`src/rtl/delay_gen_pkg.sv`:
```
// Shared types and constants for the delay/pulse generator core.
// Holds the sequencer state encoding, default parameter values and the
// helper that turns a zero pulse width into a one-cycle width.
package delay_gen_pkg;

    localparam int unsigned DEF_N_CH    = 4;
    localparam int unsigned DEF_CNT_W   = 16;
    localparam int unsigned DEF_WID_W   = 8;
    localparam int unsigned DEF_BURST_W = 4;

    // Sequencer states
    typedef enum logic [1:0] {
        IDLE = 2'd0,
        RUN  = 2'd1,
        GAP  = 2'd2,
        DONE = 2'd3
    } state_e;

    // A programmed width of 0 still yields a one-cycle pulse
    function automatic int unsigned width_or_one(input int unsigned w);
        return (w == 0) ? 32'd1 : w;
    endfunction

endpackage

```
`src/rtl/delay_gen_channel.sv`:
```
// One delay/pulse channel: a cycle counter started on sequence entry, the
// window compare that drives the pulse, and the done flag.
//
// Ports:
//   clk_i      core clock
//   reset_i    synchronous active-high reset
//   enable_i   channel enabled for this sequence (shadow value)
//   delay_i    cycles from sequence start to pulse rise
//   width_i    pulse width in cycles (0 behaves as 1)
//   start_i    sequence entry: counter restarts at 0 this edge
//   run_i      sequence running: counter advances until done
//   clear_i    sequence abandoned or finished: drop output and done
//   out_o      registered pulse output
//   done_o     registered finished flag
module delay_gen_channel
    import delay_gen_pkg::*;
#(
    parameter int unsigned CNT_W = DEF_CNT_W,
    parameter int unsigned WID_W = DEF_WID_W
) (
    input  logic             clk_i,
    input  logic             reset_i,
    input  logic             enable_i,
    input  logic [CNT_W-1:0] delay_i,
    input  logic [WID_W-1:0] width_i,
    input  logic             start_i,
    input  logic             run_i,
    input  logic             clear_i,
    output logic             out_o,
    output logic             done_o
);

    // One extra bit so delay + width never wraps
    localparam int unsigned AW = CNT_W + 1;

    logic [AW-1:0] cnt_q, cnt_d;
    logic          out_q, out_d;
    logic          done_q, done_d;
    logic [AW-1:0] lo_c;
    logic [AW-1:0] hi_c;

    // Pulse window is [lo, hi) in counter units
    assign lo_c = AW'(delay_i);
    assign hi_c = lo_c + AW'(width_or_one(32'(width_i)));

    // Next counter value; output and done are evaluated against it so the
    // registered flags line up with the counter they describe
    always_comb begin
        cnt_d  = cnt_q;
        out_d  = out_q;
        done_d = done_q;
        if (clear_i) begin
            cnt_d  = '0;
            out_d  = 1'b0;
            done_d = 1'b0;
        end else if (start_i || run_i) begin
            if (start_i) begin
                cnt_d = '0;
            end else if (!done_q) begin
                cnt_d = cnt_q + AW'(1);
            end
            out_d  = enable_i && (cnt_d >= lo_c) && (cnt_d < hi_c);
            done_d = !enable_i || (cnt_d >= hi_c);
        end
    end

    always_ff @(posedge clk_i) begin
        if (reset_i) begin
            cnt_q  <= '0;
            out_q  <= 1'b0;
            done_q <= 1'b0;
        end else begin
            cnt_q  <= cnt_d;
            out_q  <= out_d;
            done_q <= done_d;
        end
    end

    assign out_o  = out_q;
    assign done_o = done_q;

endmodule

```
`src/rtl/delay_gen_core.sv`:
```
// N-channel programmable delay/pulse generator. A start rising edge runs
// every enabled channel through delay then pulse; when all are done the core
// pulses main reset and rearms. Optional burst repeat with an idle gap is
// built only when DELAY_GEN_BURST_EN is defined; otherwise burst count and
// period inputs are ignored and each start yields one sequence.
//
// Ports:
//   i_clk, i_reset     clock, synchronous active-high reset
//   i_start            synchronised start request, rising edge triggers
//   i_abort            level; returns a busy core to IDLE
//   i_cfg_load         strobe; copies configuration into shadows in IDLE
//   i_ch_enable        per-channel enable
//   i_delay, i_width   per-channel delay / pulse width, packed per channel
//   i_burst_count      sequences per start (0 behaves as 1)
//   i_period           idle cycles between burst sequences
//   o_ch_out           channel pulses
//   o_ch_done          per-channel finished flags for the current sequence
//   o_start_latch      high from accepted start until sequence end
//   o_main_reset       one-cycle pulse at sequence end or abort
//   o_busy             high outside IDLE
//   o_err_overrun      sticky; start edge seen while busy
module delay_gen_core
    import delay_gen_pkg::*;
#(
    parameter int unsigned N_CH    = DEF_N_CH,
    parameter int unsigned CNT_W   = DEF_CNT_W,
    parameter int unsigned WID_W   = DEF_WID_W,
    parameter int unsigned BURST_W = DEF_BURST_W
) (
    input  logic                    i_clk,
    input  logic                    i_reset,
    input  logic                    i_start,
    input  logic                    i_abort,
    input  logic                    i_cfg_load,
    input  logic [N_CH-1:0]         i_ch_enable,
    input  logic [N_CH*CNT_W-1:0]   i_delay,
    input  logic [N_CH*WID_W-1:0]   i_width,
    input  logic [BURST_W-1:0]      i_burst_count,
    input  logic [CNT_W-1:0]        i_period,
    output logic [N_CH-1:0]         o_ch_out,
    output logic [N_CH-1:0]         o_ch_done,
    output logic                    o_start_latch,
    output logic                    o_main_reset,
    output logic                    o_busy,
    output logic                    o_err_overrun
);

    state_e                  state_q, state_d;
    logic                    start_prev_q;
    logic                    start_latch_q, start_latch_d;
    logic                    main_reset_q, main_reset_d;
    logic                    busy_q, busy_d;
    logic                    err_q, err_d;

    logic [N_CH-1:0]         en_q, en_d;
    logic [N_CH*CNT_W-1:0]   delay_q, delay_d;
    logic [N_CH*WID_W-1:0]   width_q, width_d;

`ifdef DELAY_GEN_BURST_EN
    logic [BURST_W-1:0]      burst_cfg_q, burst_cfg_d;
    logic [BURST_W-1:0]      burst_left_q, burst_left_d;
    logic [CNT_W-1:0]        period_q, period_d;
    logic [CNT_W-1:0]        gap_cnt_q, gap_cnt_d;
`else
    logic                    unused_burst_cfg;
    assign unused_burst_cfg = ^{i_burst_count, i_period};
`endif

    logic                    start_edge_c;
    logic                    abort_c;
    logic                    cfg_take_c;
    logic                    ch_start_c;
    logic                    ch_run_c;
    logic                    ch_clear_c;
    logic [N_CH-1:0]         ch_out;
    logic [N_CH-1:0]         ch_done;

    assign start_edge_c = i_start && !start_prev_q;
    assign abort_c      = i_abort && (state_q != IDLE);
    assign cfg_take_c   = i_cfg_load && (state_q == IDLE);

    // Next-state, channel control and registered-output next values
    always_comb begin
        state_d       = state_q;
        ch_start_c    = 1'b0;
        ch_run_c      = 1'b0;
        ch_clear_c    = 1'b0;
        main_reset_d  = 1'b0;
        busy_d        = 1'b0;
        start_latch_d = 1'b0;
        err_d         = err_q;
        en_d          = en_q;
        delay_d       = delay_q;
        width_d       = width_q;
`ifdef DELAY_GEN_BURST_EN
        burst_cfg_d   = burst_cfg_q;
        burst_left_d  = burst_left_q;
        period_d      = period_q;
        gap_cnt_d     = gap_cnt_q;
`endif

        // Shadow configuration only changes while idle
        if (cfg_take_c) begin
            en_d    = i_ch_enable;
            delay_d = i_delay;
            width_d = i_width;
`ifdef DELAY_GEN_BURST_EN
            burst_cfg_d = i_burst_count;
            period_d    = i_period;
`endif
        end

        if (start_edge_c && (state_q != IDLE)) begin
            err_d = 1'b1;
        end else if (cfg_take_c) begin
            err_d = 1'b0;
        end

        case (state_q)
            IDLE: begin
                if (start_edge_c && (|en_q)) begin
                    state_d    = RUN;
                    ch_start_c = 1'b1;
`ifdef DELAY_GEN_BURST_EN
                    burst_left_d = (burst_cfg_q == '0) ? BURST_W'(1) : burst_cfg_q;
`endif
                end
            end
            RUN: begin
                ch_run_c = 1'b1;
                if (&ch_done) begin
`ifdef DELAY_GEN_BURST_EN
                    if (burst_left_q > BURST_W'(1)) begin
                        burst_left_d = burst_left_q - BURST_W'(1);
                        // Zero period skips the gap and restarts at once
                        if (period_q == '0) begin
                            state_d    = RUN;
                            ch_start_c = 1'b1;
                        end else begin
                            state_d   = GAP;
                            gap_cnt_d = CNT_W'(1);
                        end
                    end else begin
                        state_d = DONE;
                    end
`else
                    state_d = DONE;
`endif
                end
            end
            GAP: begin
`ifdef DELAY_GEN_BURST_EN
                // gap_cnt holds the index of the current gap cycle
                if (gap_cnt_q >= period_q) begin
                    state_d    = RUN;
                    ch_start_c = 1'b1;
                end else begin
                    gap_cnt_d = gap_cnt_q + CNT_W'(1);
                end
`else
                state_d = IDLE;
`endif
            end
            DONE: begin
                state_d = IDLE;
            end
            default: begin
                state_d = IDLE;
            end
        endcase

        if (abort_c) begin
            state_d    = IDLE;
            ch_start_c = 1'b0;
            ch_run_c   = 1'b0;
        end

        ch_clear_c    = (state_q != IDLE) && (state_d == IDLE);
        // DONE already pulses; an abort taken from DONE does not pulse again
        main_reset_d  = (state_d == DONE) || (abort_c && (state_q != DONE));
        busy_d        = (state_d != IDLE);
        start_latch_d = (state_d != IDLE);
    end

    always_ff @(posedge i_clk) begin
        if (i_reset) begin
            state_q       <= IDLE;
            start_prev_q  <= 1'b0;
            start_latch_q <= 1'b0;
            main_reset_q  <= 1'b0;
            busy_q        <= 1'b0;
            err_q         <= 1'b0;
            en_q          <= '0;
            delay_q       <= '0;
            width_q       <= '0;
`ifdef DELAY_GEN_BURST_EN
            burst_cfg_q   <= '0;
            burst_left_q  <= '0;
            period_q      <= '0;
            gap_cnt_q     <= '0;
`endif
        end else begin
            state_q       <= state_d;
            start_prev_q  <= i_start;
            start_latch_q <= start_latch_d;
            main_reset_q  <= main_reset_d;
            busy_q        <= busy_d;
            err_q         <= err_d;
            en_q          <= en_d;
            delay_q       <= delay_d;
            width_q       <= width_d;
`ifdef DELAY_GEN_BURST_EN
            burst_cfg_q   <= burst_cfg_d;
            burst_left_q  <= burst_left_d;
            period_q      <= period_d;
            gap_cnt_q     <= gap_cnt_d;
`endif
        end
    end

    // Channel array
    for (genvar g = 0; g < N_CH; g++) begin : g_ch
        delay_gen_channel #(
            .CNT_W (CNT_W),
            .WID_W (WID_W)
        ) u_ch (
            .clk_i    (i_clk),
            .reset_i  (i_reset),
            .enable_i (en_q[g]),
            .delay_i  (delay_q[g*CNT_W +: CNT_W]),
            .width_i  (width_q[g*WID_W +: WID_W]),
            .start_i  (ch_start_c),
            .run_i    (ch_run_c),
            .clear_i  (ch_clear_c),
            .out_o    (ch_out[g]),
            .done_o   (ch_done[g])
        );
    end

    assign o_ch_out      = ch_out;
    assign o_ch_done     = ch_done;
    assign o_start_latch = start_latch_q;
    assign o_main_reset  = main_reset_q;
    assign o_busy        = busy_q;
    assign o_err_overrun = err_q;

endmodule

```
`config.mk`:
```
export PLATFORM = asap7
export DESIGN_NAME = delay_gen_core
export DESIGN_NICKNAME = d
export VERILOG_FILES = /design/src/rtl/delay_gen_pkg.sv /design/src/rtl/delay_gen_channel.sv /design/src/rtl/delay_gen_core.sv
export SDC_FILE = /design/constraint.sdc
export NUM_CORES = 1
export LEC_CHECK = 0
export ABC_AREA = 1
export BUFFER_PORTS_ARGS = -buffer_cell BUFx4_ASAP7_75t_R
export CAP_MARGIN = 40
export CORE_ASPECT_RATIO = 1.25
export CORE_MARGIN = 2
export CORE_UTILIZATION = 67
export CORNER = BC
export CTS_CLUSTER_DIAMETER = 10
export DETAILED_ROUTE_END_ITERATION = 7
export PLACE_DENSITY = 0.89
export SETUP_SLACK_MARGIN = 15.0
export SLEW_MARGIN = 10
export SYNTH_ARGS = -nofsm -noshare
export SYNTH_HDL_FRONTEND = slang
export SYNTH_SLANG_ARGS = --single-unit
```
`constraint.sdc`:
```
# times in ps, capacitances in fF
create_clock -name i_clk -period 1020 [get_ports i_clk]
set_input_delay 102 -clock i_clk [delete_from_list [all_inputs] [get_ports i_clk]]
set_output_delay 102 -clock i_clk [all_outputs]
set_load 1 [all_outputs]
```
==> results.yml, run 1 <==
sta:
  fmax_ghz: 2.40
  holdWs_ps: 46.8
  worst_pin_slew_ps: 158
  setup_tns_ps: 0
  finalHoldViolCount: 0
  skew_ps: 5.07
  maxSlewViolCount: 0
  setup_violations: 0
  rsz0062_at_grt: "false"
  relSlewSlack_pct: 50.5
  timing.final.crit_share_pct: 40.8
  min_period_ps: 416
placement:
  place_area_sq_um: 250
  port_buffers: 116
  gp_congestion: 0.585
  dpl.hpwl_um: 3460
worst_setup_path:
  reg2reg_depth: 9
  cp_max_fo: 30
  worstSetupPathType: "in -> reg"
  worstSetupStartpoint: "i_abort"
  crit_arrival_ps: 470
  start_kind: "input port"
  cp-end-kind: "flip-flop"
  crit_required_ps: 1073
  r2r-start: "o_busy"
yosys:
  netlist_area_sq_um: 238
  synth_xor_area_share_pct: 8.57
  synth_top_area_share_pct: 22.2
  syn_area_per_cell_sq_um: 0.115
  synth-seq-cells: 181
  yosysUniqueCellTypes: 40
  synth_comb_area_leader: "compound AO/OA/AOI/OAI gates"
  synth_compound_area_share_pct: 30.5
  synthTopCellsByArea: "DFFHQNx1 (22%), OA21x2 (12%), NAND2x1 (9.4%)"
  syn_inst: 2075
  yosysSeqAreaShare_pct: 22.2
  synthesis.nets: 2204
  synth_fa_ha_area_share_pct: 1.78
  synth_top_area_cell: "DFFHQNx1"
  yosys.area_share.simple_pct: 28.7
  synthFlopType: "DFFHQNx1"
  yosys_warnings: 1
  async_flop_share_pct: 0
clock_tree:
  ctsRootBufferMaster: "BUFx4"
  clockBufferDepth: 2
  htree_levels: 4
  path_clk_slew_ps: 14
  post_cts_resize_count: 0
  postCtsSetupRepairBufs: 0
  cts_buffers: 17
  worstSkewPairLatency_ps: 67
  clock_sinks: 181
  hold_buffers: 0
  cts_tree: "built"
layout:
  final_nets: 2264
  final_cell_mix: "INVx1 (274), OA21x2 (270), NAND2x1 (256), NOR2x1 (195), DFFHQNx1 (181)"
  final_util_pct: 73.9
  layout.cells.most_common: "INVx1"
  final_area_sq_um: 258
  num_antenna_cells: 0
  area_growth_pct: 8.38
  drive_gt1_share_pct: 32.8
detailed_routing:
  drt-pass1-iter-count: 4
  route.detailed.drc: 0
  antenna_left: 0
  wl_per_cell_um: 1.93
  wirelength_um: 4450
  vias_per_cell: 7.22
  drt_iter0_markers: 206
  num_vias: 16631
floorplanning:
  start_util_pct: 68.2
  core_area_sq_um: 349
  die_h_um: 25.1
  die_w_um: 20.9
  die_area_sq_um: 523
  rows: 77
  ioPinCount: 137
power_and_ir_drop:
  power.leakage_nw: 171
  p_per_area_mw_per_mm2: 3940
  ir_worst_vdd_uv: 1610
grt:
  grt_max_degree: 53
  grt_pass1_wl_um: 7370
  grt_util_m2_pct: 21.2
  grt_pass1_vias: 16196
  use_m3_pct: 24.1
  gr-usage-all-layers_pct: 10.5
  gr-usage-m4_pct: 2.55
  grt-busiest-layer: "M3"
  grt-ovfl-total: 0
worst_hold_path:
  min_path_cells: 2
  hp-class: "reg -> reg"
  hp-start: "g_ch[0].u_ch.cnt_q[16]"
outcome:
  run_status: "completed"
run:
  cap_viol_max_count: 0
==> per-stage QoR <==
step	setup slack, ps	std cells	power (W)
6_report	604	2302	0.00102
5_1_grt	592	2302	0.00105
4_1_cts	608	2301	0.00102
3_5_place_dp	541	2269	0.000752
3_3_place_gp	496	2261	0.000740
2_1_floorplan	674	2075	0.000704
==> path summary, 6_finish.rpt <==
check	slack, ps	endpoint
setup / recovery	604	g_ch[0].u_ch.cnt_q[13]
hold / removal	47	g_ch[0].u_ch.cnt_q[16]
setup reg to reg	605	g_ch[0].u_ch.cnt_q[13]
hold reg to reg	47	g_ch[0].u_ch.cnt_q[16]
==> layout make-up <==
class                   count  area, sq um
clock inverters            10         2.13
inverters                 288         12.9
repair buffers            129         15.0
fillers                  1723         91.3
multi-input cells        1518          165
flip-flops and latches    181         52.8
well taps                 154         4.49
clock buffers              22         5.15
==> cell families (layout without fill, tap and decap cells) <==
logic type,after synthesis,after routing
buffers and inverters,376,449
AO/OA/AOI/OAI,671,671
XOR/XNOR,126,126
flip-flops,181,181
adder cells (fa/ha/maj),30,30
AND/OR/NAND/NOR,691,691
==> critical path: stages <==
cell and delay, ps:
BUFx4 16, INVx1 11, AND3x1 32, INVx1 48, AO21x1 60, BUFx10 36
INVx1 71, BUFx3 44, OA21x2 21, OA21x2 16
==> registers in the layout (all words and copies together) (netlist names), 4 cells and up <==
register / count
delay_q: 64
en_q: 4
g_ch.u_ch.cnt_q: 68
g_ch.u_ch.done_o: 4
g_ch.u_ch.out_o: 4
width_q: 32
==> metal layers <==
metal	routed length [um]	vias up
M6	0	0
M7	0	-
M3	2430	692
M4	383	90
M5	128	0
M2	1500	9032
M1	-	6817
==> power by group <==
part           leakage (nW)  switching [W]  internal, W  total (W)
Sequential             29.3      0.0000357     0.000302   0.000338
Combinational           136       0.000221     0.000187   0.000408
Clock                  5.92       0.000118     0.000153   0.000271
==> cells in the mapped netlist, types with 2 or more instances <==
cell      number
NAND2x1      256
AND3x4         2
XNOR2x2       12
NOR2x2        20
NAND3x1       44
INVx2          8
OA21x2       270
XOR2x2       102
OA211x2        3
AND4x1         9
NOR3x1        21
DFFHQNx1     181
MAJx2         26
XOR2x1        10
AOI21x1      166
BUFx3         10
AO21x1        80
INVx3          2
NAND2x2       12
OR4x1          8
BUFx6f         5
OAI21x1      135
XNOR2x1        2
AND2x2        66
NOR3x2         2
AND2x4         2
INVx1        277
AND3x1        41
OAI22x1        6
AOI22x1        9
NOR2x1       196
OR2x2          8
FAx1           4
OR3x1          2
BUFx2         73
No activity file was read; power rests on OpenSTA's default activity.
==> run 2: changes to the inputs <==
--- a/config.mk
+++ b/config.mk
@@ -10,11 +10,11 @@
 export CAP_MARGIN = 40
 export CORE_ASPECT_RATIO = 1.25
 export CORE_MARGIN = 2
-export CORE_UTILIZATION = 67
+export CORE_UTILIZATION = 56
 export CORNER = BC
 export CTS_CLUSTER_DIAMETER = 10
 export DETAILED_ROUTE_END_ITERATION = 7
-export PLACE_DENSITY = 0.89
+export PLACE_DENSITY = 0.8
 export SETUP_SLACK_MARGIN = 15.0
 export SLEW_MARGIN = 10
 export SYNTH_ARGS = -nofsm -noshare
==> constraint.sdc (replaced) <==
# times in ps, capacitances in fF
create_clock -name i_clk -period 361 [get_ports i_clk]
set_input_delay 36.1 -clock i_clk [delete_from_list [all_inputs] [get_ports i_clk]]
set_output_delay 36.1 -clock i_clk [all_outputs]
set_load 1 [all_outputs]
==> run 2 against run 1 <==
Net effect: combinational power grew to 2.9 times the previous value; sequential share of layout area decreased by 0.85 points; die area rose by 16%; power increased to 3.1 times the previous value; sequential power grew to 2.8 times the previous value; first-iteration DRC count up 3.4%; cell area is 4.3% higher; routed wire length rose by 7.4%; global-route usage decreased by 0.98 points; setup slack worse by 580 ps; sequential cell count unchanged; register-to-register slack got worse by 580 ps; critical endpoint is now g_ch[1].u_ch.out_o; largest power group unchanged.
==> results.yml, run 2 (synthesized netlist as in run 1, its figures left out) <==
worst_setup_path:
  cp_max_fo: 5
  r2r-start: "width_q[10]"
  crit_required_ps: 408
  start_kind: "flip-flop"
  critical-path-top-delay-family: "simple AND/OR/NAND/NOR gates"
  reg2reg_depth: 19
  r2r_slack_ps: 25
  crit_arrival_ps: 382
  cp-end-kind: "flip-flop"
  slowest_stage: "DFFHQNx1"
  worst-path-buf-inv: 1
  worstSetupPathType: "reg -> reg"
  crit_top_cell: "NAND2x1"
  cp_cell_sequence: "NAND2x1 > NOR2x1 > NAND2x1 > AOI21x1 > INVx1 > FAx1 > NAND2x1 > NAND2x1 > AND2x2 > AO21x1 > XOR2x2 > NAND2x1 > NAND3x1 > NOR2x1 > NAND2x1 > OAI21x1 > OAI21x1 > NAND3x1 > AOI21x1"
  r2r-end: "g_ch[1].u_ch.out_o"
  crit_path_max_incr_delay_ps: 51
layout:
  stdcell_count: 2460
  reg_top3: "g_ch.u_ch.cnt_q: 68 flops, delay_q: 64 flops, width_q: 32 flops"
  largest_reg_flops: 68
  final_cell_mix: "INVx1 (274), OA21x2 (270), NAND2x1 (256), NOR2x1 (195), DFFHQNx1 (180)"
  regMostFlops: "g_ch.u_ch.cnt_q"
  final_nets: 2408
  area_growth_pct: 13.1
  drive_gt1_share_pct: 37.0
  num_antenna_cells: 0
  layout.cells.most_common: "INVx1"
  fill_cells: 2195
power_and_ir_drop:
  ir_worst_vdd_uv: 6520
  p_per_area_mw_per_mm2: 11600
  power.leakage_nw: 179
worst_hold_path:
  min_path_cells: 3
  hold_end: "delay_q[15]"
  hp-class: "in -> reg"
  hp-start: "i_delay[15]"
floorplanning:
  ioPinCount: 137
  rows: 84
  die_w_um: 22.4
  die_h_um: 27.0
  die_area_sq_um: 607
  start_util_pct: 57.1
  core_area_sq_um: 416
sta:
  skew_ps: 8.54
  relSlewSlack_pct: 61.6
  min_period_ps: 336
  worst_pin_slew_ps: 123
  setup_tns_ps: 0
  timing.final.crit_share_pct: 93.0
  setup_violations: 0
  finalHoldViolCount: 0
  maxSlewViolCount: 0
  fmax_ghz: 2.98
  rsz0062_at_grt: "true"
  holdWs_ps: 2.45
detailed_routing:
  drt-pass1-iter-count: 4
  vias_per_cell: 7.01
  route.detailed.drc: 0
  antenna_left: 0
  wl_per_cell_um: 1.94
  wirelength_um: 4770
  drt_iter0_markers: 213
  num_vias: 17244
clock_tree:
  ctsRootBufferMaster: "BUFx8"
  cts_tree: "built"
  clock_sinks: 181
  cts_buffers: 17
  path_clk_slew_ps: 14
  clockBufferDepth: 2
  worstSkewPairLatency_ps: 65
  htree_levels: 4
grt:
  grt_max_degree: 87
  grt_pass1_vias: 16713
  grt_pass1_wl_um: 7750
  grt-ovfl-total: 0
  gr-usage-all-layers_pct: 9.50
run:
  cap_viol_max_count: 0
outcome:
  run_status: "completed"
placement:
  gp_congestion: 0.575
  dpl.hpwl_um: 3690
  dp_cells: 2309
  port_buffers: 116
run 2: how the worst max path moves through the flow:
stage,startpoint,endpoint,cells after the start
after global routing,width_q[10],g_ch[1].u_ch.out_o,19
final,width_q[10],g_ch[1].u_ch.out_o,19
after CTS,width_q[12],g_ch[1].u_ch.out_o,19
after global placement,width_q[30],g_ch[3].u_ch.out_o,19
after floorplan,width_q[9],g_ch[1].u_ch.out_o,19
after detailed placement,width_q[30],g_ch[3].u_ch.out_o,19
run 2: where the power goes:
group | leakage, nW | switching (W) | internal [W]
clock | 8.41 | 0.000361 | 0.000634
combinational | 141 | 0.000645 | 0.000544
sequential | 29.3 | 0.0000918 | 0.000856
total | 179 | 0.00110 | 0.00203
run 2: stage by stage:
step	utilization, %	power, W	setup slack [ps]	area (sq um)
finish	64.6	0.00313	25.2	269
global route	64.6	0.00322	12.5	269
CTS	64.6	0.00314	22.7	269
detailed placement	60.4	0.00213	25.4	252
global placement	60.4	0.00211	29.3	252
floorplan	-	0.00199	27.0	238
run 2: timing repair:
item                                   in CTS  in global routing
endpoints found under the hold margin     101                  0
resized for setup                           0                  1
setup buffers                               0                  1
setup endpoints to repair                   0                  3
hold buffers                              118                  0
run 2: cell type report:
type | count | area [sq um] | area share (%)
Clock inverter | 7 | 0.977 | 0.363
Timing Repair Buffer | 273 | 24.3 | 9.04
Tap cell | 168 | 4.90 | 1.82
Multi-Input combinational cell | 1518 | 165 | 61.5
Inverter | 288 | 12.9 | 4.78
Sequential cell | 181 | 52.8 | 19.6
Clock buffer | 25 | 7.71 | 2.87
run 2: worst register-to-register path: cells and delay by family (launching register included):
family,cells,stage delay [ps]
flops,1,51
buf+inv,1,13
xor+xnor,1,26
compound gates,5,63
simple gates,11,146
fa+ha+maj,1,19
run 2: routing by layer:
layer  vias up  track usage [%]  routed length (um)  share of wire (%)
M7           -                0                   0                  0
M6           0                0                   0                  0
M5           0             2.13                 113                2.4
M4          86             1.93                 292                6.1
M3         588             22.7                2690                 56
M2        9464             18.5                1670                 35
M1        7106                -                   -                  -
==> run 3: changes to the inputs <==
--- a/config.mk
+++ b/config.mk
@@ -14,9 +14,11 @@
 export CORNER = BC
 export CTS_CLUSTER_DIAMETER = 10
 export DETAILED_ROUTE_END_ITERATION = 7
-export PLACE_DENSITY = 0.8
+export PLACE_DENSITY = 0.79
 export SETUP_SLACK_MARGIN = 15.0
 export SLEW_MARGIN = 10
 export SYNTH_ARGS = -nofsm -noshare
 export SYNTH_HDL_FRONTEND = slang
+export SYNTH_HIERARCHICAL = 1
+export SYNTH_MINIMUM_KEEP_SIZE = 0
 export SYNTH_SLANG_ARGS = --single-unit
==> run 3 against run 2 <==
Net effect: synthesized area grew 12%; clock power shrank 9.4%; core utilization shrank 1.4 points; clock-buffer cell count shrank 3; power shrank 7.0%; fmax shrank 0.23%; hold slack gained 0.30 ps; clock skew shrank 2.7 ps; largest power group unchanged.
==> results.yml, run 3 <==
worst_hold_path:
  hp-start: "i_ch_enable[1]"
  min_path_cells: 3
  hold_end: "en_q[1]"
  hp-class: "in -> reg"
yosys:
  yosys.area_share.simple_pct: 36.6
  synth_comb_area_leader: "simple AND/OR/NAND/NOR gates"
  yosys_warnings: 36
  synth_most_common_cell: "NAND2x1"
  yosysUniqueCellTypes: 34
  synth_fa_ha_area_share_pct: 0.305
  netlist_area_sq_um: 268
  async_flop_share_pct: 0
  synth_compound_area_share_pct: 28.1
  synth-seq-cells: 181
  synthesis.nets: 2550
  yosysSeqAreaShare_pct: 19.7
  synth_top_area_share_pct: 19.7
  syn_area_per_cell_sq_um: 0.111
  synthFlopType: "DFFHQNx1"
  synthTopCellsByArea: "DFFHQNx1 (20%), NAND2x1 (16%), AOI21x1 (13%)"
  synth_common_cells: "NAND2x1 (495), INVx1 (391), AOI21x1 (297)"
  syn_inst: 2421
  synth_top_area_cell: "DFFHQNx1"
  synth_xor_area_share_pct: 4.86
floorplanning:
  die_h_um: 28.4
  die_area_sq_um: 670
  rows: 89
  core_area_sq_um: 468
  start_util_pct: 57.1
  ioPinCount: 137
  die_w_um: 23.6
run:
  cap_viol_max_count: 0
power_and_ir_drop:
  p_seq_share_pct: 30.5
  ir_worst_vdd_uv: 4830
  comb_power_share_pct: 38.6
  p_sw_share_pct: 37.2
  switchingPower_w: 0.00108
  pwr-share-clk_pct: 31.0
  intPower_w: 0.00183
  power.leakage_nw: 198
  p_per_area_mw_per_mm2: 9840
placement:
  place_area_sq_um: 279
  port_buffers: 116
  gp_congestion: 0.586
  dpl.hpwl_um: 4330
  dp_cells: 2669
clock_tree:
  path_clk_slew_ps: 12
  cts_buffers: 17
  clockBufferDepth: 2
  htree_levels: 4
  ctsRootBufferMaster: "BUFx8"
  cts_tree: "built"
  clock_sinks: 181
  worstSkewPairLatency_ps: 63
layout:
  final_area_sq_um: 296
  multi_input_area_sq_um: 187
  regArea_sq_um: 52.8
  final_cell_mix: "NAND2x1 (495), INVx1 (374), AOI21x1 (297), NOR2x1 (204), DFFHQNx1 (181)"
  final_nets: 2757
  layout.cells.most_common: "NAND2x1"
  largest_reg_flops: 68
  stdcell_count: 2819
  drive_gt1_share_pct: 25.0
  num_antenna_cells: 0
  area_growth_pct: 10.6
  regMostFlops: "g_ch.u_ch/cnt_q"
  reg_top3: "g_ch.u_ch/cnt_q: 68 flops, delay_q: 64 flops, width_q: 32 flops"
  fill_cells: 2450
worst_setup_path:
  slowest_stage: "DFFHQNx1"
  r2r_slack_ps: 24
  reg2reg_depth: 19
  start_kind: "flip-flop"
  crit_top_cell: "NAND2x1"
  crit_path_max_incr_delay_ps: 38
  r2r-start: "width_q[28]"
  worstSetupPathType: "reg -> reg"
  r2r-end: "g_ch[3].u_ch/out_o"
  crit_required_ps: 411
  cp-end-kind: "flip-flop"
  cp_cell_sequence: "INVx2 > NOR2x1 > NAND2x1 > OAI21x1 > NAND2x2 > FAx1 > AND2x2 > OAI21x1 > XOR2x2 > NAND2x1 > NAND2x1 > AOI21x1 > NAND2x1 > NAND2x1 > AOI21x1 > INVx1 > NAND2x1 > AOI21x1 > NOR2x2"
  crit_arrival_ps: 387
  cp_max_fo: 6
sta:
  timing.final.crit_share_pct: 93.2
  relSlewSlack_pct: 52.8
  fmax_ghz: 2.97
  min_period_ps: 337
  worst_pin_slew_ps: 151
  rsz0062_at_grt: "false"
  finalHoldViolCount: 0
  maxSlewViolCount: 0
  setup_tns_ps: 0
  setup_violations: 0
  skew_ps: 5.81
grt:
  grt_pass1_wl_um: 8850
  grt-ovfl-total: 0
  gr-usage-all-layers_pct: 9.85
  grt_pass1_vias: 18794
  grt_max_degree: 64
detailed_routing:
  antenna_left: 0
  vias_per_cell: 6.87
  drt-pass1-iter-count: 7
  wirelength_um: 5440
  num_vias: 19375
  route.detailed.drc: 0
  drt_iter0_markers: 257
  wl_per_cell_um: 1.93
outcome:
  run_status: "completed"
run 3: cell count changes in the layout (fill, tap and decap cells not counted), sizes merged, moves of 10 or more:
cell,before,now
NAND2,268,531
AND2,68,93
NAND3,45,62
OAI22,6,16
AOI21,166,297
INV,294,411
OAI21,135,169
XOR2,112,56
XNOR2,14,24
MAJ,26,0
OA21,270,81
run 3: cells by family (layout without fill, tap and decap cells):
kind of cell | after synthesis | in the layout
buffers and inverters | 492 | 712
XOR/XNOR | 80 | 80
adder cells (fa/ha/maj) | 4 | 4
flip-flops | 181 | 181
AO/OA/AOI/OAI | 664 | 664
AND/OR/NAND/NOR | 1000 | 1000
run 3: critical path, delay by kind of cell (launching register included):
kind                       cells  cell delay (ps)
adders and majority gates      1               24
DFF                            1               38
AOI/OAI and AO/OA              5               74
buffers and inverters          2               26
and+or+nand+nor               10              129
xor gates and xnor gates       1               28
run 3: worst max-delay path by stage:
stage	from	end	slack, ps	depth (start not counted)
2_1_floorplan	state_q[1]	g_ch[0].u_ch/out_o	35	18
3_3_place_gp	state_q[1]	g_ch[1].u_ch/out_o	13	17
3_5_place_dp	state_q[1]	g_ch[1].u_ch/out_o	10	17
4_1_cts	state_q[1]	g_ch[1].u_ch/done_o	10	16
5_1_grt	width_q[28]	g_ch[3].u_ch/out_o	14	19
6_report	width_q[28]	g_ch[3].u_ch/out_o	24	19
run 3: cell type report:
cell class                 instances  area share, %
clock buffer                      22           2.22
clock inverter                    10          0.340
inverter                         401           6.08
sequential                       181           17.8
tap                              178           1.75
multi-input combinational       1748           63.2
timing repair buffer             279           8.62
run 3: stage by stage:
step | power, W | util (%) | setup slack, ps | hold WS [ps]
floorplan | 0.00187 | - | 34.9 | 38.3
global placement | 0.00198 | 59.5 | 12.6 | 48.5
detailed placement | 0.00199 | 59.5 | 10.2 | 48.4
CTS | 0.00291 | 62.6 | 10.1 | 0.0566
global route | 0.00299 | 63.2 | 13.9 | 0.734
finish | 0.00291 | 63.2 | 24.5 | 2.74
run 3: what timing repair did:
item                       4_1_cts  5_1_grt
setup endpoints to repair        3        8
setup buffers                    0       21
pin swaps                        0       15
hold buffers                    95        1
gates resized for setup          0       17
gates cloned                     0        0
hold endpoints to repair        95        1
run 3: power groups by stage:
stage / Sequential (W) / Combinational [W] / Clock [W]
final: 0.000887 / 0.00112 / 0.000901
after global routing: 0.000889 / 0.00117 / 0.000933
after CTS: 0.000886 / 0.00111 / 0.000908
after detailed placement: 0.000908 / 0.00109 / 0
after global placement: 0.000907 / 0.00107 / 0
after floorplan: 0.000904 / 0.000971 / 0
run 3: per-layer routing:
metal  up-vias  wire (um)  track usage (%)
M5           0        176             2.41
M2       10539       1920             20.1
M4         123        308             1.20
M1        8017          -                -
M6           0          0                0
M7           -          0                0
M3         696       3030             23.3
